`config.mk`:
```
export PLATFORM = ihp-sg13g2
export DESIGN_NAME = jtag_seq
export DESIGN_NICKNAME = d
export VERILOG_FILES = /design/src/rtl/jtag_pkg.sv /design/src/rtl/jtag_seq_wdog.sv /design/src/rtl/jtag_seq.sv
export SDC_FILE = /design/constraint.sdc
export NUM_CORES = 1
export LEC_CHECK = 0
export ABC_AREA = 1
export BUFFER_PORTS_ARGS = -buffer_cell sg13g2_buf_4
export CORE_ASPECT_RATIO = 1.75
export CORE_UTILIZATION = 47
export CTS_CLUSTER_SIZE = 7
export DETAILED_ROUTE_END_ITERATION = 8
export PLACE_DENSITY = 0.77
export SLEW_MARGIN = 30
export SYNTH_ARGS = -nofsm -noshare
export SYNTH_HDL_FRONTEND = slang
export SYNTH_SLANG_ARGS = --single-unit
```
`constraint.sdc`:
```
create_clock -name clk -period 1 [get_ports clk]
set_input_delay 0.1 -clock clk [delete_from_list [all_inputs] [get_ports clk]]
set_output_delay 0.1 -clock clk [all_outputs]
set_load 0.1 [all_outputs]
```
`src/rtl/jtag_pkg.sv`:
```
// jtag_pkg: shared types and constants for the JTAG command sequencer.
// Contents:
//   state_type     - sequencer FSM states
//   cmd_mode       - command mode encoding (2'b11 is illegal and has no member)
//   ID_INSTRUCTION - IDCODE opcode for a 10-bit instruction register
package jtag_pkg;

    typedef enum logic [2:0] {
        ST_IDLE,
        ST_WR_IR,
        ST_WR_DR,
        ST_KICK,
        ST_WAIT_HI,
        ST_WAIT_LO,
        ST_DONE
    } state_type;

    typedef enum logic [1:0] {
        MODE_IR    = 2'b00,
        MODE_DR    = 2'b01,
        MODE_IR_DR = 2'b10
    } cmd_mode;

    localparam logic [9:0] ID_INSTRUCTION = 10'h006;

endpackage

```
`src/rtl/jtag_seq_wdog.sv`:
```
// jtag_seq_wdog: busy watchdog counter for jtag_seq.
// Ports:
//   clk, rst_n  - clock, synchronous active-low reset
//   run_i       - sequencer is waiting on busy
//   clr_i       - sequencer changes state this cycle; restart the count
//   expired_o   - TIMEOUT_CYCLES cycles spent in the current wait state
module jtag_seq_wdog #(
    parameter int TIMEOUT_CYCLES = 1024
) (
    input  logic clk,
    input  logic rst_n,
    input  logic run_i,
    input  logic clr_i,
    output logic expired_o
);

    localparam int CW = $clog2(TIMEOUT_CYCLES + 1);

    logic [CW-1:0] cnt_q, cnt_d;

    always_comb begin
        cnt_d     = (run_i && !clr_i) ? cnt_q + CW'(1) : '0;
        expired_o = run_i && (cnt_q == CW'(TIMEOUT_CYCLES - 1));
    end

    always_ff @(posedge clk) begin
        if (!rst_n) cnt_q <= '0;
        else        cnt_q <= cnt_d;
    end

endmodule

```
`src/rtl/jtag_seq.sv`:
```
// jtag_seq: JTAG command sequencer feeding the instruction/data FIFOs and
// kicking the shift engine, then tracking busy until the command completes.
// Optional busy watchdog: define JTAG_SEQ_TIMEOUT_EN.
// Ports:
//   clk, rst_n                        - clock, synchronous active-low reset
//   cmd_valid/cmd_ready               - command handshake
//   cmd_mode, cmd_ir, cmd_len         - command fields (mode, IR value, DR word count)
//   din, din_valid/din_ready          - DR word stream
//   op, work, busy                    - shift engine start pulse / op select / activity
//   wdata_instruction, wr_instruction - instruction FIFO write port
//   full_instruction, usedw_instruction
//   wdata_data, wr_data               - data FIFO write port
//   full_data, usedw_data
//   done, err                         - completion / reject-or-abort pulses
module jtag_seq
    import jtag_pkg::*;
#(
    parameter int DATA_INSTRUCTION = 10,
    parameter int DATA_FIFO        = 8,
    parameter int FIFO_DEPTH       = 16,
    parameter int MAX_WORDS        = 16,
    parameter int TIMEOUT_CYCLES   = 1024
) (
    input  logic                               clk,
    input  logic                               rst_n,
    input  logic                               cmd_valid,
    output logic                               cmd_ready,
    input  logic [1:0]                         cmd_mode,
    input  logic [DATA_INSTRUCTION-1:0]        cmd_ir,
    input  logic [$clog2(MAX_WORDS+1)-1:0]     cmd_len,
    input  logic [DATA_FIFO-1:0]               din,
    input  logic                               din_valid,
    output logic                               din_ready,
    output logic                               op,
    output logic                               work,
    input  logic                               busy,
    output logic [DATA_INSTRUCTION-1:0]        wdata_instruction,
    output logic                               wr_instruction,
    input  logic                               full_instruction,
    input  logic [$clog2(FIFO_DEPTH)-1:0]      usedw_instruction,
    output logic [DATA_FIFO-1:0]               wdata_data,
    output logic                               wr_data,
    input  logic                               full_data,
    input  logic [$clog2(FIFO_DEPTH)-1:0]      usedw_data,
    output logic                               done,
    output logic                               err
);

    localparam int LW = $clog2(MAX_WORDS + 1);
    localparam int UW = $clog2(FIFO_DEPTH);

    state_type                   state_q, state_d;
    jtag_pkg::cmd_mode           mode_q, mode_d;
    logic [DATA_INSTRUCTION-1:0] ir_q, ir_d, wdata_ir_q, wdata_ir_d;
    logic [DATA_FIFO-1:0]        wdata_dr_q, wdata_dr_d;
    logic [LW-1:0]               rem_q, rem_d;
    logic                        op_q, op_d, err_q, err_d;
    logic                        wr_ir_q, wr_ir_d, wr_dr_q, wr_dr_d;
    logic                        illegal;

`ifdef JTAG_SEQ_TIMEOUT_EN
    logic wd_expired;
    logic unused_ok;
    assign unused_ok = ^usedw_instruction;

    jtag_seq_wdog #(.TIMEOUT_CYCLES(TIMEOUT_CYCLES)) u_wdog (
        .clk       (clk),
        .rst_n     (rst_n),
        .run_i     (state_q == ST_WAIT_HI || state_q == ST_WAIT_LO),
        .clr_i     (state_d != state_q),
        .expired_o (wd_expired)
    );
`else
    logic unused_ok;
    assign unused_ok = ^{usedw_instruction, 32'(TIMEOUT_CYCLES)};
`endif

    // Two FIFO slots of headroom: one for the registered write already in
    // flight, one for the word accepted this cycle.
    assign din_ready = (state_q == ST_WR_DR) && (rem_q != '0) && !full_data &&
                       (usedw_data < UW'(FIFO_DEPTH - 2));
    assign cmd_ready = rst_n && (state_q == ST_IDLE);
    assign illegal   = (cmd_mode == 2'b11) || (cmd_len > LW'(MAX_WORDS)) ||
                       ((cmd_mode != MODE_IR) && (cmd_len == '0));

    always_comb begin
        state_d    = state_q;
        mode_d     = mode_q;
        ir_d       = ir_q;
        rem_d      = rem_q;
        op_d       = op_q;
        err_d      = 1'b0;
        wr_ir_d    = 1'b0;
        wdata_ir_d = wdata_ir_q;
        wr_dr_d    = 1'b0;
        wdata_dr_d = wdata_dr_q;
        case (state_q)
            ST_IDLE: if (cmd_valid && cmd_ready) begin
                mode_d = jtag_pkg::cmd_mode'(cmd_mode);
                ir_d   = cmd_ir;
                rem_d  = cmd_len;
                if (illegal) err_d   = 1'b1;
                else         state_d = (cmd_mode == MODE_DR) ? ST_WR_DR : ST_WR_IR;
            end
            ST_WR_IR: if (!full_instruction) begin
                wr_ir_d    = 1'b1;
                wdata_ir_d = ir_q;
                op_d       = 1'b0;
                state_d    = ST_KICK;
            end
            ST_WR_DR: begin
                if (din_ready && din_valid) begin
                    wr_dr_d    = 1'b1;
                    wdata_dr_d = din;
                    rem_d      = rem_q - LW'(1);
                end else if (rem_q == '0) begin
                    op_d    = 1'b1;
                    state_d = ST_KICK;
                end
            end
            // busy already high in the kick cycle counts as the acknowledgement
            ST_KICK:    state_d = busy ? ST_WAIT_LO : ST_WAIT_HI;
            ST_WAIT_HI: if (busy) state_d = ST_WAIT_LO;
            ST_WAIT_LO: if (!busy) state_d = (mode_q == MODE_IR_DR && !op_q) ? ST_WR_DR : ST_DONE;
            ST_DONE:    state_d = ST_IDLE;
            default:    state_d = ST_IDLE;
        endcase
`ifdef JTAG_SEQ_TIMEOUT_EN
        if (wd_expired) begin
            state_d = ST_IDLE;
            err_d   = 1'b1;
        end
`endif
    end

    always_ff @(posedge clk) begin
        if (!rst_n) begin
            state_q    <= ST_IDLE;
            mode_q     <= MODE_IR;
            ir_q       <= '0;
            rem_q      <= '0;
            op_q       <= 1'b0;
            err_q      <= 1'b0;
            wr_ir_q    <= 1'b0;
            wdata_ir_q <= '0;
            wr_dr_q    <= 1'b0;
            wdata_dr_q <= '0;
        end else begin
            state_q    <= state_d;
            mode_q     <= mode_d;
            ir_q       <= ir_d;
            rem_q      <= rem_d;
            op_q       <= op_d;
            err_q      <= err_d;
            wr_ir_q    <= wr_ir_d;
            wdata_ir_q <= wdata_ir_d;
            wr_dr_q    <= wr_dr_d;
            wdata_dr_q <= wdata_dr_d;
        end
    end

    assign op                = op_q;
    assign work              = (state_q == ST_KICK);
    assign done              = (state_q == ST_DONE);
    assign err               = err_q;
    assign wr_instruction    = wr_ir_q;
    assign wdata_instruction = wdata_ir_q;
    assign wr_data           = wr_dr_q;
    assign wdata_data        = wdata_dr_q;

endmodule

```
==> flow_metrics.env, run 1 <==
export IMPL_cp_num_buf_inv=1
export IMPL_cts_root_buf="buf_4"
export IMPL_hold_violations=0
export IMPL_crit_path_start="state_q[0]"
export IMPL_critPathTopFamily="simple AND/OR/NAND/NOR gates"
export IMPL_timing_rr_start="state_q[0]"
export IMPL_row_count=31
export IMPL_detail_route_antenna_nets=0
export IMPL_synthCells=253
export IMPL_yosys_warnings=1
export IMPL_path_common_cell="nand3_1"
export IMPL_rrSetupSlack_ns=-0.08
export IMPL_drv_fanout=0
export IMPL_via_per_inst=4.92
export IMPL_ys_types=26
export IMPL_clockBufferDepth=2
export IMPL_wl_metal3_um=2660
export IMPL_die_w_um=103
export IMPL_final_util_pct=75.5
export IMPL_violations="negative setup slack"
export IMPL_drtIter0Drc=100
export IMPL_crit_path_cell_trace="nor2_2 -> nand3_1 -> nor2b_2 -> nand3_1 -> nand2_2 -> buf_1 -> nand3_1 -> nand2_1 -> nor2b_1"
export IMPL_crit_slowest_cell="dfrbpq_2"
export IMPL_dp_cells=391
export IMPL_antenna_found_initial=0
export IMPL_fmax_mhz=925
export IMPL_endpoint_kind="register"
export IMPL_min_delay_start="cmd_ir[9]"
export IMPL_ys_seq_area_share_pct=53.9
export IMPL_max_cap_violations=0
export IMPL_p_leak_nw=170
export IMPL_io_buffers=60
export IMPL_area_delta_synth_final_pct=57.0
export IMPL_place_ws_ns=-0.103
export IMPL_arrival_ns=1.19
export IMPL_cts_sinks=42
export IMPL_clk_pin_slew_ns=0.05
export IMPL_drive_above_1_share_pct=32.1
export IMPL_synthesis_area_um2=3810
export IMPL_overflow=0
export IMPL_outcome="finished with violations"
export IMPL_grt_first_pass_wirelength_um=12200
export IMPL_timing_final_ws_setup_ns=-0.0810
export IMPL_grt_pass1_vias=2014
export IMPL_synth_ff_type="dfrbpq_1"
export IMPL_wl_per_cell_um=19.0
export IMPL_final_cells=421
export IMPL_pin_count=66
export IMPL_insertion_delay_ns=0.22
export IMPL_gp_congestion=0.503
export IMPL_htree_levels=3
export IMPL_cts_tree="done"
export IMPL_initial_utilization_pct=48.1
export IMPL_slew_viol_final=0
export IMPL_power_density_nw_per_um2=986
export IMPL_drcViolationCount=0
export IMPL_peakVddDrop_uv=10600
export IMPL_syn_avg_cell_area_um2=15.1
export IMPL_fin_crit_sh_pct=108
export IMPL_synth_seq_cells=42
export IMPL_die_h_um=154
export IMPL_dr_total_vias=2072
export IMPL_first_pass_iters=4
export IMPL_core_um2=7930
export IMPL_path_class="reg2reg"
export IMPL_design_die_area_um2=15900
export IMPL_fin_crit_ns=1.08
export IMPL_cp_slowest_stage_delay_ns=0.21
export IMPL_worstPathRequired_ns=1.11
export IMPL_nets=457
export IMPL_hold_path_class="in2reg"
export IMPL_grt_use_total_pct=7.07
export IMPL_grt_start_max_net_pins=9
export IMPL_critical_path_max_fanout=4
export IMPL_wl_metal2_um=5180
export IMPL_skew_ns=0.00428
export IMPL_detail_route_wirelength_um=8000
export IMPL_metal4WireLength_um=156
export IMPL_max_slew_margin_pct=92.7
export IMPL_dpl_hpwl_um=6100
export IMPL_tightest_slew_ns=0.183
export IMPL_n_antenna_cell=0
export IMPL_cp_start_kind="register"
export IMPL_totalPowerFinal_w=0.00591
export IMPL_rsz0062_at_grt="yes"
export IMPL_taps=0
export IMPL_setup_violations=17
export IMPL_cts_made_buffers=9
[timing repair]
action,4_1_cts,5_1_grt
gates resized for setup,26,31
setup buffers,10,8
hold buffers,0,0
endpoints found under the setup margin,29,37
pin swaps,6,8
[worst min-delay path, stage by stage]
cell and delay (ns):
buf_4 0.06, inv_1 0.03, o21ai_1 0.05
[path summary, 6_finish.rpt]
path | end | depth (start not counted)
worst max-delay path | state_q[0] | 9
worst min-delay path | ir_q[9] | 3
worst max register to register | state_q[0] | 9
worst min register to register | wdata_instruction[4] | 2
[cell usage after synthesis (2+ instances only)]
library cell   n  share of area, %
a21oi_1       29               6.9
nor2b_2        2              0.67
nor2b_1       10               2.4
nand2b_1       4              0.95
dfrbpq_1      42                54
o21ai_1       38               9.0
inv_2          2              0.38
nand3_1       20               4.8
xnor2_1        2              0.76
buf_1          7               1.3
inv_1         43               6.1
nand2_1       22               4.2
nand4_1        2              0.57
buf_4          2              0.76
nor3_1         8               1.9
nor2_1        10               1.9
[per-stage QoR]
step | hold slack (ns) | TNS [ns] | area, um2
after floorplan | 0.211 | -0.673 | 4140
after global placement | 0.275 | -0.518 | 5350
after detailed placement | 0.279 | -0.997 | 5350
after CTS | 0.0396 | -0.483 | 5750
after global routing | 0.0309 | -2.94 | 5990
final | 0.0516 | -0.697 | 5990
[cell usage in the layout, fill, tap and decap left out, drive strengths merged]
cell / synthesis / routed
a21oi: 29 / 29
and2: 1 / 1
buf: 10 / 131
dfrbpq: 42 / 42
inv: 46 / 52
nand2: 23 / 23
nand2b: 5 / 5
nand3: 20 / 20
nand3b: 1 / 1
nand4: 2 / 2
nor2: 11 / 11
nor2b: 12 / 12
nor3: 9 / 9
o21ai: 38 / 38
tiehi: 1 / 42
xnor2: 2 / 2
xor2: 1 / 1
[cell type report]
class	count	area, um2
Clock buffer	9	131
Clock inverter	6	32.7
Sequential cell	42	2070
Tie cell	42	305
Multi-Input combinational cell	154	1470
Inverter	46	290
Fill cell	356	1940
Timing Repair Buffer	122	1690
[cells by family after synthesis]
logic type	after synthesis	synth area share, %
compound gates	67	15.9
xor+xnor	3	1.14
buf+inv	56	9.51
flops	42	53.9
other cells	1	0.190
simple gates	84	19.3
[routing by layer]
layer / share of wire (%) / GRT usage (%)
Metal3: 33 / 8.65
Metal4: 2.0 / 0
Metal2: 65 / 21.4
Metal5: 0 / 0
[state kept, by name, summed over array words and instances, names as in the netlist]
name,cells
ir_q,10
state_q,3
wr_data,1
mode_q,2
op,1
rem_q,5
err,1
wdata_instruction,10
wr_instruction,1
wdata_data,8
[power by group]
group          total [W]  internal [W]  switching (W)
logic            0.00235       0.00104        0.00130
clock network   0.000723      0.000348       0.000374
registers        0.00284       0.00271       0.000124
Power figures use the tool's default switching activity.
==> inputs of run 2 (changes only) <==
Settings changed: ABC_AREA 1 to not set, CORE_UTILIZATION 47 to 48, PLACE_DENSITY 0.77 to 0.78.
==> flow_metrics.env, run 2 <==
export IMPL_hold_path_class="in2reg"
export IMPL_synth_top_area_share_pct=52.9
export IMPL_worstPathRequired_ns=1.10
export IMPL_skew_ns=0.00568
export IMPL_yosysTopAreaCell="dfrbpq_1"
export IMPL_taps=0
export IMPL_synthesis_area_um2=3890
export IMPL_power_density_nw_per_um2=624
export IMPL_slew_viol_final=0
export IMPL_drcViolationCount=0
export IMPL_cts_tree="done"
export IMPL_core_um2=7930
export IMPL_grt_start_max_net_pins=9
export IMPL_fin_crit_sh_pct=112
export IMPL_wl_per_cell_um=21.2
export IMPL_final_util_pct=74.7
export IMPL_peakVddDrop_uv=6690
export IMPL_insertion_delay_ns=0.22
export IMPL_final_cells=391
export IMPL_first_pass_iters=4
export IMPL_outcome="finished with violations"
export IMPL_grt_pass1_vias=2013
export IMPL_use_metal2_pct=22.3
export IMPL_drv_fanout=0
export IMPL_synth_most_common_cell="dfrbpq_1"
export IMPL_gp_congestion=0.521
export IMPL_fmax_mhz=895
export IMPL_busiest_layer="Metal2"
export IMPL_grt_use_total_pct=7.57
export IMPL_yosys_warnings=1
export IMPL_die_w_um=103
export IMPL_drive_above_1_share_pct=31.2
export IMPL_setup_violations=35
export IMPL_clockBufferDepth=2
export IMPL_dp_cells=354
export IMPL_overflow=0
export IMPL_use_metal3_pct=9.13
export IMPL_use_metal4_pct=0.770
export IMPL_ys_seq_area_share_pct=52.9
export IMPL_row_count=31
export IMPL_cts_sinks=42
export IMPL_synthTopCellsByArea="dfrbpq_1 (53%), mux2_1 (9.8%), and2_1 (5.8%)"
export IMPL_dpl_hpwl_um=6200
export IMPL_path_class="reg2reg"
export IMPL_cts_root_buf="buf_4"
export IMPL_endpoint_kind="register"
export IMPL_layout_commonest_cell="buf_4"
export IMPL_grt_first_pass_wirelength_um=13000
export IMPL_fin_crit_ns=1.12
export IMPL_critical_path_max_fanout=3
export IMPL_design_die_area_um2=15900
export IMPL_synthCells=224
export IMPL_via_per_inst=5.13
export IMPL_io_buffers=60
export IMPL_timing_final_ws_setup_ns=-0.117
export IMPL_syn_avg_cell_area_um2=17.4
export IMPL_max_slew_margin_pct=90.7
export IMPL_dr_total_vias=2004
export IMPL_synth_common_cells="dfrbpq_1 (42), and2_1 (25), o21ai_1 (23), mux2_1 (21)"
export IMPL_area_delta_synth_final_pct=52.3
export IMPL_pin_count=66
export IMPL_detail_route_antenna_nets=0
export IMPL_violations="negative setup slack"
export IMPL_clk_pin_slew_ns=0.05
export IMPL_ys_types=31
export IMPL_nets=427
export IMPL_synth_seq_cells=42
export IMPL_hold_violations=0
export IMPL_cts_made_buffers=9
export IMPL_detail_route_wirelength_um=8280
export IMPL_antenna_found_initial=0
export IMPL_drtIter0Drc=131
export IMPL_cp_start_kind="register"
export IMPL_htree_levels=3
export IMPL_rsz0062_at_grt="yes"
export IMPL_layout_common_cells="buf_4 (68), tiehi (42), buf_1 (37)"
export IMPL_n_antenna_cell=0
export IMPL_tightest_slew_ns=0.234
export IMPL_p_leak_nw=169
export IMPL_die_h_um=154
export IMPL_max_cap_violations=0
export IMPL_synth_ff_type="dfrbpq_1"
export IMPL_arrival_ns=1.22
export IMPL_initial_utilization_pct=49.0
==> run 2: cell types whose count changed in the layout (fill, tap and decap cells not counted), sizes merged, moves of 9 or more <==
cell / delta
a21oi: -21
o21ai: -15
and2: +24
nor2b: -9
inv: -29
mux2: +22
nand2: -15
==> run 2: repair_timing <==
action                                  4_1_cts  5_1_grt
endpoints found under the setup margin       19       43
setup buffers                                15        9
pin swaps                                    10       20
resized for setup                            19       20
hold buffers                                  0        0
==> run 2: per-stage QoR <==
stage | hold WS [ns] | TNS [ns] | power (W) | cell area, um2 | setup WS (ns)
6_report | 0.0441 | -1.23 | 0.00370 | 5920 | -0.117
5_1_grt | 0.0290 | -3.88 | 0.00384 | 5920 | -0.179
4_1_cts | 0.0308 | -0.542 | 0.00366 | 5750 | -0.0825
3_5_place_dp | 0.278 | -0.376 | 0.00287 | 5350 | -0.0691
3_3_place_gp | 0.274 | -0.0423 | 0.00287 | 5350 | -0.0219
2_1_floorplan | 0.210 | -0.620 | 0.00267 | 4230 | -0.173
==> run 2: worst max-delay path, cell delays in order (launching register included) <==
cell,delay [ns]
dfrbpq_2,0.19
nor4_2,0.17
buf_2,0.13
buf_1,0.10
buf_8,0.08
nand2_2,0.05
a221oi_1,0.16
mux2_1,0.12
==> run 2: routing by layer <==
layer / routed length [um] / share of wire, % / vias up
Metal5: 2 / 0.024 / -
Metal3: 2990 / 36 / 63
Metal2: 4860 / 59 / 850
Metal1: - / - / 1089
Metal4: 434 / 5.2 / 2
==> run 2: cell type report <==
class	instances	area [um2]
Clock buffer	9	131
Clock inverter	6	32.7
Fill cell	378	2010
Inverter	17	96.2
Multi-Input combinational cell	151	1690
Sequential cell	42	2070
Tie cell	42	305
Timing Repair Buffer	124	1600
==> run 2: final timing paths <==
kind	startpoint	endpoint	slack, ns	cells after the start
max reg2reg	rem_q[0]	state_q[0]	-0.12	7
max	rem_q[0]	state_q[0]	-0.12	7
min	cmd_ir[5]	ir_q[5]	0.04	3
min reg2reg	ir_q[5]	ir_q[5]	0.29	2
==> run 2: logic make-up (layout without fill, tap and decap cells) <==
logic type                Yosys count  in the layout  synth area share (%)
xor gates and xnor gates            1              1                 0.373
AOI/OAI and AO/OA                  38             38                  9.61
muxes                              22             22                  10.3
DFF                                42             42                  52.9
other                               1             42                 0.187
and+or+nand+nor                    90             90                  21.2
buffers and inverters              30            156                  5.37
==> run 2: power by group <==
group / total (W) / internal, W / switching [W]
clock network: 0.000728 / 0.000349 / 0.000380
registers: 0.00240 / 0.00237 / 0.0000289
logic: 0.000572 / 0.000294 / 0.000278
==> inputs of run 3 (changes only) <==
Settings changed: PLACE_DENSITY 0.78 to not set, PLACE_DENSITY_LB_ADDON set to 0.05.
==> flow_metrics.env, run 3 (same netlist as run 2, synthesis figures left out) <==
export IMPL_grt_start_max_net_pins=9
export IMPL_sw_frac_of_total_pct=18.6
export IMPL_tightest_slew_ns=0.208
export IMPL_dp_cells=351
export IMPL_path_depth=7
export IMPL_htree_levels=3
export IMPL_clk_pin_slew_ns=0.05
export IMPL_place_ws_ns=-0.0731
export IMPL_peakVddDrop_uv=6190
export IMPL_power_density_nw_per_um2=625
export IMPL_worstPathRequired_ns=1.11
export IMPL_final_cells=387
export IMPL_violations="negative setup slack"
export IMPL_cp_num_buf_inv=2
export IMPL_gp_congestion=0.529
export IMPL_max_slew_margin_pct=91.7
export IMPL_initial_utilization_pct=49.0
export IMPL_dpl_hpwl_um=6310
export IMPL_n_antenna_cell=0
export IMPL_outcome="finished with violations"
export IMPL_cts_tree="done"
export IMPL_design_die_area_um2=15900
export IMPL_rsz0062_at_grt="yes"
export IMPL_layout_commonest_cell="buf_4"
export IMPL_setup_violations=17
export IMPL_core_um2=7930
export IMPL_p_clk_share_pct=20.3
export IMPL_io_buffers=60
export IMPL_detail_route_antenna_nets=0
export IMPL_max_cap_violations=0
export IMPL_power_switching_w=0.000689
export IMPL_die_h_um=154
export IMPL_final_util_pct=74.6
export IMPL_totalPowerFinal_w=0.00370
export IMPL_timing_final_ws_setup_ns=-0.0941
export IMPL_nets=422
export IMPL_via_per_inst=5.03
export IMPL_critical_path_max_fanout=4
export IMPL_insertion_delay_ns=0.23
export IMPL_drv_fanout=0
export IMPL_cp_slowest_stage_delay_ns=0.19
export IMPL_path_class="reg2reg"
export IMPL_clockBufferDepth=2
export IMPL_detail_route_wirelength_um=7930
export IMPL_r2r_cells=7
export IMPL_hold_violations=0
export IMPL_slew_viol_final=0
export IMPL_layout_common_cells="buf_4 (68), tiehi (42), buf_1 (36)"
export IMPL_cts_root_buf="buf_4"
export IMPL_skew_ns=0.00502
export IMPL_p_comb_share_pct=15.0
export IMPL_antenna_found_initial=0
export IMPL_overflow=0
export IMPL_grt_pass1_vias=1989
export IMPL_hold_buffers=0
export IMPL_seqPwrFrac_pct=64.7
export IMPL_cts_sinks=42
export IMPL_grt_first_pass_wirelength_um=12800
export IMPL_row_count=31
export IMPL_endpoint_kind="register"
export IMPL_critPathTopFamily="compound AO/OA/AOI/OAI gates"
export IMPL_crit_path_cell_trace="nor4_2 -> buf_1 -> a221oi_1 -> buf_2 -> a21o_2 -> nand2_1 -> a21oi_1"
export IMPL_first_pass_iters=4
export IMPL_die_w_um=103
export IMPL_cts_made_buffers=9
export IMPL_taps=0
export IMPL_drtIter0Drc=125
export IMPL_crit_slowest_cell="dfrbpq_2"
export IMPL_area_delta_synth_final_pct=52.1
export IMPL_fin_crit_ns=1.09
export IMPL_hold_path_class="in2reg"
export IMPL_drcViolationCount=0
export IMPL_fin_crit_sh_pct=109
export IMPL_dr_total_vias=1948
export IMPL_cp_start_kind="register"
export IMPL_wl_per_cell_um=20.5
export IMPL_drive_above_1_share_pct=31.0
export IMPL_internal_power_w=0.00301
export IMPL_p_leak_nw=168
export IMPL_arrival_ns=1.20
export IMPL_pin_count=66
export IMPL_whs_path_depth=3
export IMPL_fmax_mhz=914
export IMPL_grt_use_total_pct=7.40
==> run 3: cell count changes in the layout (fill, tap and decap cells not counted) <==
cell	before	now
inv_2	2	1
buf_16	0	1
buf_8	15	14
nand2b_1	3	2
buf_1	37	36
nand2_1	5	4
inv_1	21	22
nand2_2	3	4
nand2b_2	0	1
buf_2	13	10
==> run 3: per-stage QoR <==
step | setup TNS (ns) | cell area [um2] | hold slack (ns)
final | -1.25 | 5910 | 0.0479
after CTS | -1.77 | 5810 | 0.0407
after global routing | -3.09 | 5910 | 0.0336
after global placement | -0.128 | 5320 | 0.274
after floorplan | -0.620 | 4230 | 0.210
after detailed placement | -0.663 | 5320 | 0.279
==> run 3: worst register-to-register path, delay by kind of cell (launching register included) <==
family	cells	stage delay, ns
AO/OA/AOI/OAI	3	0.34
AND/OR/NAND/NOR	2	0.23
buffers and inverters	2	0.23
flip-flops	1	0.19
==> run 3: per-layer routing <==
metal   vias to the layer above  routed length [um]  GRT usage, %
Metal1                     1081                   -             -
Metal2                      833                4770          21.4
Metal3                       32                3020          9.77
Metal4                        2                 135             0
Metal5                        -                   5             0
==> run 3: path summary, 6_finish.rpt <==
check,from,slack (ns),end
worst max-delay path,rem_q[2],-0.09,rem_q[3]
worst min-delay path,cmd_ir[5],0.05,ir_q[5]
worst max register to register,rem_q[2],-0.09,rem_q[3]
worst min register to register,ir_q[6],0.29,ir_q[6]
==> run 3: layout make-up <==
| class | instances | area [um2] |
|---|---|---|
| Clock buffer | 10 | 138 |
| Clock inverter | 6 | 32.7 |
| Fill cell | 378 | 2020 |
| Inverter | 17 | 94.3 |
| Multi-Input combinational cell | 151 | 1700 |
| Sequential cell | 42 | 2070 |
| Tie cell | 42 | 305 |
| Timing Repair Buffer | 119 | 1580 |
==> run 3: timing repair <==
action                                  in CTS  in global routing
gates resized for setup                     31                 13
cloned                                       0                  0
endpoints found under the setup margin      28                 36
pin swaps                                   10                 13
setup buffers                               16                  5
==> run 3: power groups by stage <==
stage	clock network, W	registers [W]	logic, W
after global routing	0.000846	0.00240	0.000601
final	0.000751	0.00239	0.000554
after floorplan	0	0.00246	0.000219
after detailed placement	0	0.00242	0.000446
after global placement	0	0.00242	0.000439
after CTS	0.000764	0.00239	0.000539
